`src/rtl/instr_issuer_if.sv`:
```
// instr_issuer_if: host write port, run control and issue-side outputs of the instruction issuer
interface instr_issuer_if #(
   parameter int DEPTH = 8,
   parameter int CODE_W = 23
);
   logic wr_en;
   logic [CODE_W-1:0] wr_code;
   logic full;
   logic [$clog2(DEPTH):0] count;
   logic run;
   logic [CODE_W-1:0] code;
   logic code_valid;
   logic busy;
   logic done;
   logic illegal;
   logic [7:0] issued;
   modport master (
      output wr_en, wr_code, run,
      input full, count, code, code_valid, busy, done, illegal, issued
   );
   modport slave (
      input wr_en, wr_code, run,
      output full, count, code, code_valid, busy, done, illegal, issued
   );
endinterface

```
`src/rtl/instr_issuer.sv`:
```
// instr_issuer: program FIFO feeding code words to the control FSM, each held for its opcode's
// cycle count and followed by a one-cycle all-zero gap.
module instr_issuer #(
   parameter int DEPTH = 8,
   parameter int CODE_W = 23
) (
   input logic clk,
   input logic reset,
   instr_issuer_if.slave bus
);
   localparam int AW = $clog2(DEPTH);
   localparam logic [AW:0] FULL_CNT = (AW+1)'(DEPTH);
   localparam logic [1:0] IDLE = 2'd0, ISSUE = 2'd1, GAP = 2'd2;
   logic [CODE_W-1:0] mem [DEPTH];
   logic [AW-1:0] wp, rp;
   logic [AW:0] cnt;
   logic [1:0] state, hcnt, hold;
   logic [CODE_W-1:0] code_r;
   logic ill_r;
   logic [7:0] issued_r;
   logic [3:0] func;
   logic legal, wr_ok, pop;
   always_comb begin
      func = mem[rp][CODE_W-1 -: 4];
      legal = func >= 4'd1 && func <= 4'd9;
      hold = func <= 4'd2 ? 2'd0 : 2'd2;
      wr_ok = bus.wr_en && cnt != FULL_CNT;
      pop = (state == IDLE || state == GAP) && bus.run && cnt != '0;
   end
   always_ff @(posedge clk)
      if (wr_ok) mem[wp] <= bus.wr_code;
   always_ff @(posedge clk) begin
      if (reset) begin
         wp <= '0;
         rp <= '0;
         cnt <= '0;
         state <= IDLE;
         hcnt <= '0;
         code_r <= '0;
         ill_r <= 1'b0;
         issued_r <= '0;
      end else begin
         ill_r <= pop && !legal;
         if (wr_ok) wp <= wp + 1'b1;
         if (pop) rp <= rp + 1'b1;
         cnt <= cnt + (AW+1)'(wr_ok) - (AW+1)'(pop);
         if (state == GAP) issued_r <= issued_r + 8'd1;
         // hcnt holds remaining ISSUE cycles minus one; illegal pops fall through to IDLE
         if (pop && legal) begin
            code_r <= mem[rp];
            hcnt <= hold;
            state <= ISSUE;
         end else if (state == ISSUE) begin
            hcnt <= hcnt - 2'd1;
            if (hcnt == 2'd0) state <= GAP;
         end else
            state <= IDLE;
      end
   end
   always_comb begin
      bus.full = cnt == FULL_CNT;
      bus.count = cnt;
      bus.code = state == ISSUE ? code_r : '0;
      bus.code_valid = state == ISSUE;
      bus.busy = state != IDLE;
      bus.done = state == GAP;
      bus.illegal = ill_r;
      bus.issued = issued_r;
   end
endmodule

```
`src/flat_wrapper.sv`:
```
// flat-port wrapper written by rule: the top's interface ports become plain ports
module instr_issuer_flat 
#(
   parameter int DEPTH = 8,
   parameter int CODE_W = 23
)
  (clk, reset, bus_wr_en, bus_wr_code, bus_run, bus_full, bus_count, bus_code, bus_code_valid, bus_busy, bus_done, bus_illegal, bus_issued);
  instr_issuer_if #(.DEPTH(DEPTH), .CODE_W(CODE_W)) bus_i ();
  input logic clk;
  input logic reset;
  input wire logic [$bits(bus_i.wr_en)-1:0] bus_wr_en;
  input wire logic [$bits(bus_i.wr_code)-1:0] bus_wr_code;
  input wire logic [$bits(bus_i.run)-1:0] bus_run;
  output wire logic [$bits(bus_i.full)-1:0] bus_full;
  output wire logic [$bits(bus_i.count)-1:0] bus_count;
  output wire logic [$bits(bus_i.code)-1:0] bus_code;
  output wire logic [$bits(bus_i.code_valid)-1:0] bus_code_valid;
  output wire logic [$bits(bus_i.busy)-1:0] bus_busy;
  output wire logic [$bits(bus_i.done)-1:0] bus_done;
  output wire logic [$bits(bus_i.illegal)-1:0] bus_illegal;
  output wire logic [$bits(bus_i.issued)-1:0] bus_issued;
  assign bus_i.wr_en = bus_wr_en;
  assign bus_i.wr_code = bus_wr_code;
  assign bus_i.run = bus_run;
  assign bus_full = bus_i.full;
  assign bus_count = bus_i.count;
  assign bus_code = bus_i.code;
  assign bus_code_valid = bus_i.code_valid;
  assign bus_busy = bus_i.busy;
  assign bus_done = bus_i.done;
  assign bus_illegal = bus_i.illegal;
  assign bus_issued = bus_i.issued;
  instr_issuer #(.DEPTH(DEPTH), .CODE_W(CODE_W)) u_core (.clk(clk), .reset(reset), .bus(bus_i));
endmodule
```
`config.mk`:
```
export PLATFORM = asap7
export DESIGN_NAME = instr_issuer_flat
export DESIGN_NICKNAME = d
export VERILOG_FILES = /design/src/rtl/instr_issuer_if.sv /design/src/rtl/instr_issuer.sv /design/src/flat_wrapper.sv
export SDC_FILE = /design/constraint.sdc
export NUM_CORES = 1
export LEC_CHECK = 0
export BUFFER_PORTS_ARGS = -buffer_cell BUFx2_ASAP7_75t_R
export CELL_PAD_IN_SITES_DETAIL_PLACEMENT = 1
export CELL_PAD_IN_SITES_GLOBAL_PLACEMENT = 2
export CORE_MARGIN = 1
export CORE_UTILIZATION = 37
export CORNER = TC
export DETAILED_ROUTE_END_ITERATION = 8
export MAX_ROUTING_LAYER = M5
export PLACE_DENSITY = 0.78
export SYNTH_ARGS = -nofsm -noshare
export SYNTH_HDL_FRONTEND = slang
export SYNTH_SLANG_ARGS = --single-unit
export TNS_END_PERCENT = 10
```
`constraint.sdc`:
```
# times in ps, capacitances in fF
create_clock -name clk -period 320 [get_ports clk]
set_input_delay 16 -clock clk [delete_from_list [all_inputs] [get_ports clk]]
set_output_delay 16 -clock clk [all_outputs]
set_load 2 [all_outputs]
```
==> out/qor.csv, run 1 <==
stage,metric,value,unit
logic_synthesis,average cell area after synthesis,0.126,sq um
power,switching power,0.00110,W
clock_network,CTS tree,done,
global_routing,grt M2 use,19.9,%
logic_synthesis,number of standard cells after synthesis,1263,
logic_synthesis,synth unique cells,33,
global_routing,largest net degree at the start of global routing,51,
drt,DRT Pass-1 Iters,3,
timing,post-route worst setup slack,-19.7,ps
outcome,outcome,"complete, but fails checks",
drt,DRT iter0 DRCs,197,
floorplan,effective utilization at floorplan,37.5,%
clock_network,CTS Buffer Depth,3,
drt,post-DR vias/cell,6.84,
logic_synthesis,most area-hungry cell type in the Yosys netlist,DFFHQNx1_ASAP7_75t_R,
power,clock share of power,19.8,%
floorplan,Placement Rows,76,
global_routing,final global-route overflow total,0,
floorplan,area of the core,424,sq um
timing,setup repair after global routing missed its margin,yes,
power,sequential cell fraction of total power,42.3,%
power,leak pwr,173,nW
timing,"Hold Vio Cnt, Final",0,
timing,fmax,2940,MHz
clock_network,clock sink count,233,
power,fraction of power consumed by combinational cells,37.9,%
timing,Slew headroom,58.0,%
logic_synthesis,number of warnings issued by yosys,1,
flow_run,reported max-cap violation count,0,
floorplan,I/O pin count,67,
drt,number of DRC violations after detailed routing,0,
floorplan,Die Height,22.7,um
drt,post-DR wirelength/cell,2.14,um
setup_path,type of the setup path with the least slack,reg2reg,
final_layout,n_diodes,0,
final_layout,cell area after layout,186,sq um
setup_path,Critical Path AT,435,ps
logic_synthesis,cell types occupying the most area after synthesis,"DFFHQNx1_ASAP7_75t_R (43%), NOR2x1_ASAP7_75t_R (12%), AO21x1_ASAP7_75t_R (12%)",
placement,I/O Buffers,66,
clock_network,Clock H-tree levels,1,
drt,vias post-DR,11100,
drt,number of routed nets with antenna violations,0,
logic_synthesis,Synth Net Count,1291,
logic_synthesis,#FFs+latches synth,233,
drt,drt total wl,3470,um
logic_synthesis,commonest cells in the synthesized netlist,"DFFHQNx1_ASAP7_75t_R (233), NOR2x1_ASAP7_75t_R (212), AO21x1_ASAP7_75t_R (211)",
timing,crit share post-route,106,%
logic_synthesis,sequential-to-total area share from yosys stat,42.7,%
setup_path,critical path capture point type,flop,
power,VDD IR-drop max,5300,uV
placement,post-DP HPWL,2290,um
final_layout,total number of nets in the final design,1478,
power,overall power of the completed layout,0.00344,W
timing,final setup violation count,24,
global_routing,M3 Use GR,16.1,%
setup_path,kind of launch point of the worst setup path,flop,
global_routing,most congested layer reported by global routing,M2,
global_routing,M4 track utilization from global routing,1.59,%
clock_network,number of buffers inserted during clock tree synthesis,29,
clock_network,clock slew seen by the registers of the worst setup and hold paths,16,ps
timing,Max Clock Skew,8.12,ps
power,Internal Pwr Total,0.00234,W
global_routing,global-route wire length before repair,5400,um
setup_path,critical path required time,415,ps
global_routing,via count of the first global-routing pass,10700,
floorplan,die outline width,22.7,um
worst_hold_path,type of the most critical hold path,in2reg,
logic_synthesis,cell area after synthesis,159,sq um
logic_synthesis,share of the synthesized area in the top cell type,42.7,%
global_routing,All-Layer GR Usage,10.5,%
timing,Max Transition Viols Final,0,
logic_synthesis,Most used DFF post-synth,DFFHQNx1_ASAP7_75t_R,
placement,last weighted congestion value of the routability-driven placer,0.587,
outcome,failing checks,setup timing,
timing,minimum clock period after layout,340,ps
power,PD cells,18500,nW/um^2
final_layout,area overhead of the layout relative to synthesis,17.0,%
power,switching share of total power,32.0,%
setup_path,worst-path maximum fanout,25,
clock_network,clock latency on the worst-skew pair,103,ps
floorplan,DIE AREA,517,sq um
timing,Tightest Pin Transition,134,ps
logic_synthesis,ys async rst share,0,%
clock_network,Root Buffer Master,BUFx4_ASAP7_75t_R,
logic_synthesis,top-count cell post-synth,DFFHQNx1_ASAP7_75t_R,
final_layout,share of cells above drive strength 1,32.7,%
placement,Placed Area,169,sq um
flip-flops by register name, summed over array words and instances (netlist names), named ones only:
name and cells:
u_core.mem 184, u_core.bus.illegal 1, u_core.bus.issued 8, u_core.wp 3, u_core.bus.count 4, u_core.code_r 23
u_core.state 2, u_core.hcnt 2, u_core.rp 3
power by group through the flow:
| stage | Clock (W) | Sequential, W | Combinational [W] |
|---|---|---|---|
| floorplan | 0 | 0.00146 | 0.00102 |
| global placement | 0 | 0.00148 | 0.00121 |
| detailed placement | 0 | 0.00148 | 0.00122 |
| CTS | 0.000693 | 0.00146 | 0.00127 |
| global route | 0.000722 | 0.00147 | 0.00137 |
| finish | 0.000679 | 0.00146 | 0.00130 |
cells by family after synthesis:
| logic type | after synthesis | share of synthesized area (%) |
|---|---|---|
| AND/OR/NAND/NOR | 467 | 26.5 |
| AO/OA/AOI/OAI | 343 | 21.5 |
| flip-flops | 233 | 42.7 |
| buffers and inverters | 206 | 7.83 |
| XOR/XNOR | 13 | 1.31 |
| adder cells (fa/ha/maj) | 1 | 0.128 |
final cells by class:
| type | instances | area [sq um] |
|---|---|---|
| clock inverters | 1 | 0.0729 |
| repair buffers | 247 | 22.8 |
| fillers | 2687 | 238 |
| multi-input cells | 824 | 78.8 |
| inverters | 115 | 5.16 |
| well taps | 152 | 4.43 |
| flip-flops and latches | 233 | 68.0 |
| clock buffers | 49 | 6.66 |
stage by stage:
step / utilization, % / hold WS (ps) / setup TNS [ps] / setup WS [ps] / instances
finish: 43.8 / 5.30 / -352 / -19.7 / 1621
global route: 43.8 / 0.672 / -583 / -29.0 / 1621
CTS: 43.3 / 3.08 / -324 / -18.2 / 1611
detailed placement: 39.8 / 42.4 / -557 / -26.6 / 1455
global placement: 39.8 / 42.2 / -453 / -23.5 / 1455
floorplan: - / 24.2 / -10.4 / -1.54 / 1263
worst max-delay path: stages (launching register included):
cell                  delay [ps]
DFFHQNx3_ASAP7_75t_R          75
BUFx6f_ASAP7_75t_R            30
BUFx3_ASAP7_75t_R             24
BUFx16f_ASAP7_75t_R           26
NAND2x1_ASAP7_75t_R           10
OA211x2_ASAP7_75t_R           36
OR5x1_ASAP7_75t_R             58
OR2x2_ASAP7_75t_R             29
AO21x1_ASAP7_75t_R            20
AND4x1_ASAP7_75t_R            17
path summary, 6_finish.rpt:
kind	slack, ps	end	depth (start not counted)	from
worst max-delay path	-20	u_core.code_r[8]	9	flop
worst min register to register	61	u_core.state[1]	1	u_core.hcnt[1]
worst max register to register	-20	u_core.code_r[8]	9	flop
worst min-delay path	5	u_core.wp[0]	7	bus_wr_en
cell usage in the layout (no fill, tap or decap), types with 2 or more instances in the layout:
cell type / instances
DFFHQNx1_ASAP7_75t_R: 232
BUFx3_ASAP7_75t_R: 35
XNOR2x2_ASAP7_75t_R: 9
OR5x1_ASAP7_75t_R: 19
BUFx4_ASAP7_75t_R: 3
OR3x2_ASAP7_75t_R: 2
OA21x2_ASAP7_75t_R: 3
OA211x2_ASAP7_75t_R: 92
BUFx4f_ASAP7_75t_R: 7
NOR2x1_ASAP7_75t_R: 211
AOI21x1_ASAP7_75t_R: 5
AND4x1_ASAP7_75t_R: 22
BUFx2_ASAP7_75t_R: 186
OAI21x1_ASAP7_75t_R: 24
OR4x1_ASAP7_75t_R: 2
BUFx8_ASAP7_75t_R: 26
AND2x2_ASAP7_75t_R: 20
BUFx12f_ASAP7_75t_R: 6
INVx1_ASAP7_75t_R: 112
BUFx6f_ASAP7_75t_R: 26
AO21x1_ASAP7_75t_R: 209
AO21x2_ASAP7_75t_R: 2
INVx2_ASAP7_75t_R: 2
AND2x4_ASAP7_75t_R: 4
AOI211x1_ASAP7_75t_R: 4
AND3x1_ASAP7_75t_R: 16
OR2x2_ASAP7_75t_R: 38
NAND2x1_ASAP7_75t_R: 118
XOR2x2_ASAP7_75t_R: 4
OR3x1_ASAP7_75t_R: 10
BUFx10_ASAP7_75t_R: 5
per-layer routing:
metal	routed length, um	vias up	part of all wire [%]
M6	0	0	0
M2	1590	6168	46
M1	-	4553	-
M7	0	-	0
M5	60	0	1.7
M4	199	51	5.7
M3	1620	312	47
what timing repair did:
action,CTS,global route
gates resized for setup,9,21
cloned,0,3
hold buffers,105,0
setup buffers,1,7
endpoints found under the setup margin,49,72
pin swaps,3,25
endpoints found under the hold margin,203,0
No activity file was read; power rests on OpenSTA's default activity.
==> inputs of run 2 (changes only) <==
--- a/config.mk
+++ b/config.mk
@@ -5,15 +5,15 @@
 export SDC_FILE = /design/constraint.sdc
 export NUM_CORES = 1
 export LEC_CHECK = 0
-export BUFFER_PORTS_ARGS = -buffer_cell BUFx2_ASAP7_75t_R
 export CELL_PAD_IN_SITES_DETAIL_PLACEMENT = 1
-export CELL_PAD_IN_SITES_GLOBAL_PLACEMENT = 2
+export CELL_PAD_IN_SITES_GLOBAL_PLACEMENT = 1
 export CORE_MARGIN = 1
-export CORE_UTILIZATION = 37
+export CORE_UTILIZATION = 46
 export CORNER = TC
 export DETAILED_ROUTE_END_ITERATION = 8
+export DONT_BUFFER_PORTS = 1
 export MAX_ROUTING_LAYER = M5
-export PLACE_DENSITY = 0.78
+export PLACE_DENSITY_LB_ADDON = 0.3
 export SYNTH_ARGS = -nofsm -noshare
 export SYNTH_HDL_FRONTEND = slang
 export SYNTH_SLANG_ARGS = --single-unit
==> out/qor.csv, run 2 (synthesized netlist as in run 1, its figures left out) <==
stage,metric,value,unit
drt,number of DRC violations after detailed routing,0,
clock_network,clock slew seen by the registers of the worst setup and hold paths,16,ps
setup_path,kind of launch point of the worst setup path,flop,
clock_network,CTS Buffer Depth,3,
final_layout,area overhead of the layout relative to synthesis,14.7,%
power,leak pwr,166,nW
drt,post-DR wirelength/cell,2.24,um
timing,crit share post-route,106,%
drt,DRT Pass-1 Iters,3,
final_layout,share of the core filled with cells,53.6,%
global_routing,All-Layer GR Usage,12.7,%
floorplan,effective utilization at floorplan,46.7,%
power,PD cells,18700,nW/um^2
timing,post-route worst setup slack,-20.7,ps
placement,post-DP HPWL,2270,um
drt,vias post-DR,11100,
global_routing,final global-route overflow total,0,
outcome,outcome,"complete, but fails checks",
drt,drt total wl,3520,um
setup_path,critical path required time,405,ps
drt,DRT iter0 DRCs,186,
clock_network,clock sink count,233,
floorplan,Die Height,20.6,um
global_routing,via count of the first global-routing pass,10500,
clock_network,clock latency on the worst-skew pair,101,ps
final_layout,"commonest cells after routing, fill and taps aside","DFFHQNx1_ASAP7_75t_R (231), NOR2x1_ASAP7_75t_R (211), AO21x1_ASAP7_75t_R (209), BUFx2_ASAP7_75t_R (155), NAND2x1_ASAP7_75t_R (117)",
setup_path,minimum setup slack among reg-to-reg paths,-21,ps
global_routing,global-route wire length before repair,5420,um
floorplan,die outline width,20.6,um
clock_network,CTS tree,done,
setup_path,end of the worst register-to-register path,u_core.code_r[3],
timing,Slew headroom,75.0,%
setup_path,critical path capture point type,flop,
setup_path,R2R cell count,9,
setup_path,worst-path maximum fanout,10,
worst_hold_path,worst min-delay path endpoint,u_core.mem[2][0],
floorplan,area of the core,340,sq um
timing,minimum clock period after layout,341,ps
timing,final setup violation count,26,
setup_path,ordered list of cells on the worst path,"BUFx6f, INVx8, NAND2x2, AO33x2, AOI211x1, AO21x2, BUFx6f, OR2x2, AND4x1",
final_layout,Register Area,68.0,sq um
setup_path,CP max stage cell,DFFHQNx3_ASAP7_75t_R,
final_layout,area used by multi-input combinational logic,78.9,sq um
final_layout,share of cells above drive strength 1,31.2,%
timing,fmax,2940,MHz
timing,Tightest Pin Transition,79.9,ps
clock_network,Root Buffer Master,BUFx4_ASAP7_75t_R,
final_layout,max reg flops,184,
timing,Max Transition Viols Final,0,
timing,setup repair after global routing missed its margin,yes,
final_layout,total number of nets in the final design,1444,
power,VDD IR-drop max,5310,uV
placement,I/O Buffers,0,
final_layout,"count of placed standard cells in the final layout, fillers left out",1569,
worst_hold_path,type of the most critical hold path,in2reg,
drt,number of routed nets with antenna violations,0,
timing,"Hold Vio Cnt, Final",0,
placement,last weighted congestion value of the routability-driven placer,0.599,
floorplan,I/O pin count,67,
setup_path,Critical Path AT,425,ps
setup_path,"Top cell by count, worst path",BUFx6f_ASAP7_75t_R,
placement,"number of placed instances, taps included",1378,
worst_hold_path,number of cells traversed by the worst hold path,5,
clock_network,number of buffers inserted during clock tree synthesis,29,
timing,Max Clock Skew,9.34,ps
outcome,failing checks,setup timing,
final_layout,fill cell total of the finished layout,2369,
drt,post-DR vias/cell,7.10,
clock_network,Clock H-tree levels,1,
worst_hold_path,worst hold path startpoint,bus_wr_code[0],
flow_run,reported max-cap violation count,0,
final_layout,Top reg by flops,u_core.mem,
setup_path,CP peak stage delay,80,ps
final_layout,"most common cell after layout, fill and taps aside",DFFHQNx1_ASAP7_75t_R,
floorplan,Placement Rows,68,
setup_path,type of the setup path with the least slack,reg2reg,
final_layout,n_diodes,0,
floorplan,DIE AREA,424,sq um
global_routing,largest net degree at the start of global routing,47,
-- run 2: critical path: cells and delay by family, from the launching register on --
| family | cells | cell delay (ps) |
|---|---|---|
| AO/OA/AOI/OAI | 3 | 110 |
| buffers and inverters | 3 | 73 |
| flip-flops | 1 | 80 |
| AND/OR/NAND/NOR | 3 | 59 |
-- run 2: what timing repair did --
action                                 CTS  global route
endpoints found under the hold margin  231             3
setup buffers                            2             1
hold buffers                           137             1
setup endpoints to repair               48            90
gates cloned                             0             2
resized for setup                       11            29
pin swaps                                5            11
-- run 2: layout make-up --
cell class,instances,share of cell area [%]
inverters,115,2.82
multi-input cells,824,43.3
clock inverters,1,0.176
repair buffers,213,10.8
well taps,136,2.18
flip-flops and latches,233,37.3
clock buffers,47,3.41
-- run 2: per-stage QoR --
step	power [W]	TNS [ps]	hold WS, ps	setup slack [ps]	instance area [sq um]
global placement	0.00266	-316	11.8	-17.0	164
floorplan	0.00248	-10.4	24.2	-1.54	159
finish	0.00341	-430	4.98	-20.7	182
CTS	0.00338	-298	0.485	-17.6	181
detailed placement	0.00268	-477	12.0	-22.5	164
global route	0.00352	-697	0.148	-28.6	182
-- run 2: per-layer routing --
metal | vias to the layer above | GRT usage (%) | routed length, um
M6 | 0 | - | 0
M3 | 402 | 19.7 | 1650
M2 | 6192 | 24.1 | 1570
M5 | 0 | 1.35 | 55
M1 | 4483 | - | -
M4 | 56 | 1.99 | 233
M7 | - | - | 0
-- run 2: report_power, final --
group          switching [W]  internal (W)  total, W
combinational       0.000605      0.000688   0.00129
clock               0.000301      0.000349  0.000650
sequential          0.000206       0.00126   0.00147
-- run 2: worst max path at each step --
stage	from	end	slack (ps)	cells after the start
finish	flop	u_core.code_r[3]	-21	9
global route	flop	u_core.code_r[3]	-29	9
CTS	flop	u_core.code_r[10]	-18	9
detailed placement	flop	u_core.code_r[10]	-23	9
global placement	flop	u_core.code_r[16]	-17	9
floorplan	flop	u_core.hcnt[0]	-2	9
==> inputs of run 3 (changes only) <==
--- a/config.mk
+++ b/config.mk
@@ -7,6 +7,7 @@
 export LEC_CHECK = 0
 export CELL_PAD_IN_SITES_DETAIL_PLACEMENT = 1
 export CELL_PAD_IN_SITES_GLOBAL_PLACEMENT = 1
+export CORE_ASPECT_RATIO = 1.5
 export CORE_MARGIN = 1
 export CORE_UTILIZATION = 46
 export CORNER = TC
@@ -14,6 +15,7 @@
 export DONT_BUFFER_PORTS = 1
 export MAX_ROUTING_LAYER = M5
 export PLACE_DENSITY_LB_ADDON = 0.3
+export RECOVER_POWER = 50
 export SYNTH_ARGS = -nofsm -noshare
 export SYNTH_HDL_FRONTEND = slang
 export SYNTH_SLANG_ARGS = --single-unit
==> out/qor.csv, run 3 (synthesized netlist as in run 1, its figures left out) <==
stage,metric,value,unit
flow_run,reported max-cap violation count,0,
placement,I/O Buffers,0,
setup_path,critical path capture point type,flop,
timing,Max Transition Viols Final,0,
placement,"number of placed instances, taps included",1409,
drt,total routed wire length on the M2 layer,1320,um
drt,length of routed M3 wiring,1740,um
floorplan,I/O pin count,67,
global_routing,via count of the first global-routing pass,10400,
final_layout,"count of placed standard cells in the final layout, fillers left out",1530,
clock_network,clock sink count,233,
timing,total negative slack,-154,ps
power,leak pwr,160,nW
timing,setup repair after global routing missed its margin,yes,
final_layout,area used by multi-input combinational logic,78.8,sq um
setup_path,kind of launch point of the worst setup path,flop,
global_routing,final global-route overflow total,0,
setup_path,Critical Path AT,413,ps
setup_path,minimum setup slack among reg-to-reg paths,-16,ps
final_layout,Register Area,68.0,sq um
global_routing,All-Layer GR Usage,11.8,%
floorplan,effective utilization at floorplan,46.4,%
outcome,outcome,"complete, but fails checks",
final_layout,share of cells above drive strength 1,27.4,%
timing,post-route worst setup slack,-15.6,ps
placement,Placed Area,165,sq um
final_layout,Top reg by flops,u_core.mem,
timing,Tightest Pin Transition,88.1,ps
drt,number of DRC violations after detailed routing,0,
timing,"Hold Vio Cnt, Final",0,
drt,DRT Pass-1 Iters,2,
setup_path,critical path required time,397,ps
timing,Max Clock Skew,8.34,ps
clock_network,number of buffers inserted during clock tree synthesis,14,
final_layout,cell area after layout,178,sq um
final_layout,area overhead of the layout relative to synthesis,12.1,%
outcome,failing checks,setup timing,
setup_path,CP max stage cell,DFFHQNx3_ASAP7_75t_R,
clock_network,CTS Buffer Depth,3,
clock_network,Root Buffer Master,BUFx8_ASAP7_75t_R,
final_layout,"most common cell after layout, fill and taps aside",DFFHQNx1_ASAP7_75t_R,
floorplan,DIE AREA,425,sq um
timing,crit share post-route,105,%
floorplan,area of the core,343,sq um
global_routing,global-route wire length before repair,5120,um
clock_network,clock slew seen by the registers of the worst setup and hold paths,17,ps
power,VDD IR-drop max,7930,uV
drt,DRT iter0 DRCs,164,
drt,post-DR vias/cell,6.87,
final_layout,fill cell total of the finished layout,2361,
clock_network,CTS tree,done,
drt,M4 WL post-DR,147,um
floorplan,Placement Rows,84,
setup_path,ordered list of cells on the worst path,"BUFx12f, NAND2x1, OA211x2, OR3x1, AO22x2, AND2x4, OR3x2, OA211x2",
setup_path,"Top cell by count, worst path",OA211x2_ASAP7_75t_R,
power,PD cells,18700,nW/um^2
global_routing,largest net degree at the start of global routing,33,
floorplan,die outline width,17.2,um
setup_path,type of the setup path with the least slack,reg2reg,
timing,Slew headroom,72.5,%
setup_path,worst-path maximum fanout,23,
worst_hold_path,worst hold path startpoint,bus_wr_code[9],
timing,hold slack,3.17,ps
clock_network,clock latency on the worst-skew pair,83,ps
final_layout,max reg flops,184,
final_layout,n_diodes,0,
final_layout,"commonest cells after routing, fill and taps aside","DFFHQNx1_ASAP7_75t_R (232), NOR2x1_ASAP7_75t_R (212), AO21x1_ASAP7_75t_R (210), NAND2x1_ASAP7_75t_R (116), INVx1_ASAP7_75t_R (113)",
timing,fmax,2980,MHz
floorplan,Die Height,24.8,um
final_layout,total number of nets in the final design,1384,
placement,last weighted congestion value of the routability-driven placer,0.587,
clock_network,Clock H-tree levels,1,
drt,number of routed nets with antenna violations,0,
drt,drt total wl,3260,um
worst_hold_path,type of the most critical hold path,in2reg,
timing,minimum clock period after layout,336,ps
timing,final setup violation count,27,
setup_path,CP peak stage delay,71,ps
drt,post-DR wirelength/cell,2.13,um
placement,post-DP HPWL,2250,um
drt,vias post-DR,10500,
run 3: cell count changes in the layout (fill, tap and decap cells not counted), sizes merged:
cell  delta
INV      +2
BUF     -73
run 3: timing repair:
item	4_1_cts	5_1_grt
setup endpoints to repair	24	71
gates cloned	0	2
setup buffers	1	1
hold endpoints to repair	202	19
hold buffers	90	5
pin swaps	13	13
resized for setup	12	15
run 3: area by class of cell:
cell class,instances,area share [%]
Sequential cell,233,38.1
Clock buffer,19,2.79
Multi-Input combinational cell,824,44.2
Timing Repair Buffer,168,8.89
Inverter,115,2.89
Tap cell,168,2.75
Clock inverter,3,0.327
run 3: final timing paths:
kind                       to  cells after the start
max            u_core.hcnt[0]                      8
min          u_core.mem[5][9]                      4
max reg2reg    u_core.hcnt[0]                      8
min reg2reg   u_core.state[1]                      1
run 3: metal layers:
| layer | GRT usage (%) | vias up | share of wire, % |
|---|---|---|---|
| M7 | - | - | 0 |
| M6 | - | 0 | 0 |
| M5 | 1.44 | 0 | 1.4 |
| M4 | 1.16 | 37 | 4.5 |
| M3 | 20.8 | 267 | 53 |
| M2 | 19.9 | 5860 | 41 |
| M1 | - | 4352 | - |
run 3: through the flow:
stage / power, W / worst slack [ps] / utilization, %
after floorplan: 0.00248 / -1.54 / -
after global placement: 0.00265 / -10.2 / 48.0
after CTS: 0.00334 / -13.1 / 51.7
after global routing: 0.00344 / -20.5 / 52.0
after detailed placement: 0.00267 / -14.0 / 48.0
final: 0.00333 / -15.6 / 52.0
run 3: report_power, final:
part | switching, W | internal (W)
clock | 0.000307 | 0.000333
sequential | 0.000194 | 0.00126
combinational | 0.000582 | 0.000660
run 3: worst max-delay path, delay by kind of cell, from the launching register on:
kind	cells	cell delay (ps)
compound gates	3	113
simple gates	4	113
flops	1	71
buf+inv	1	27
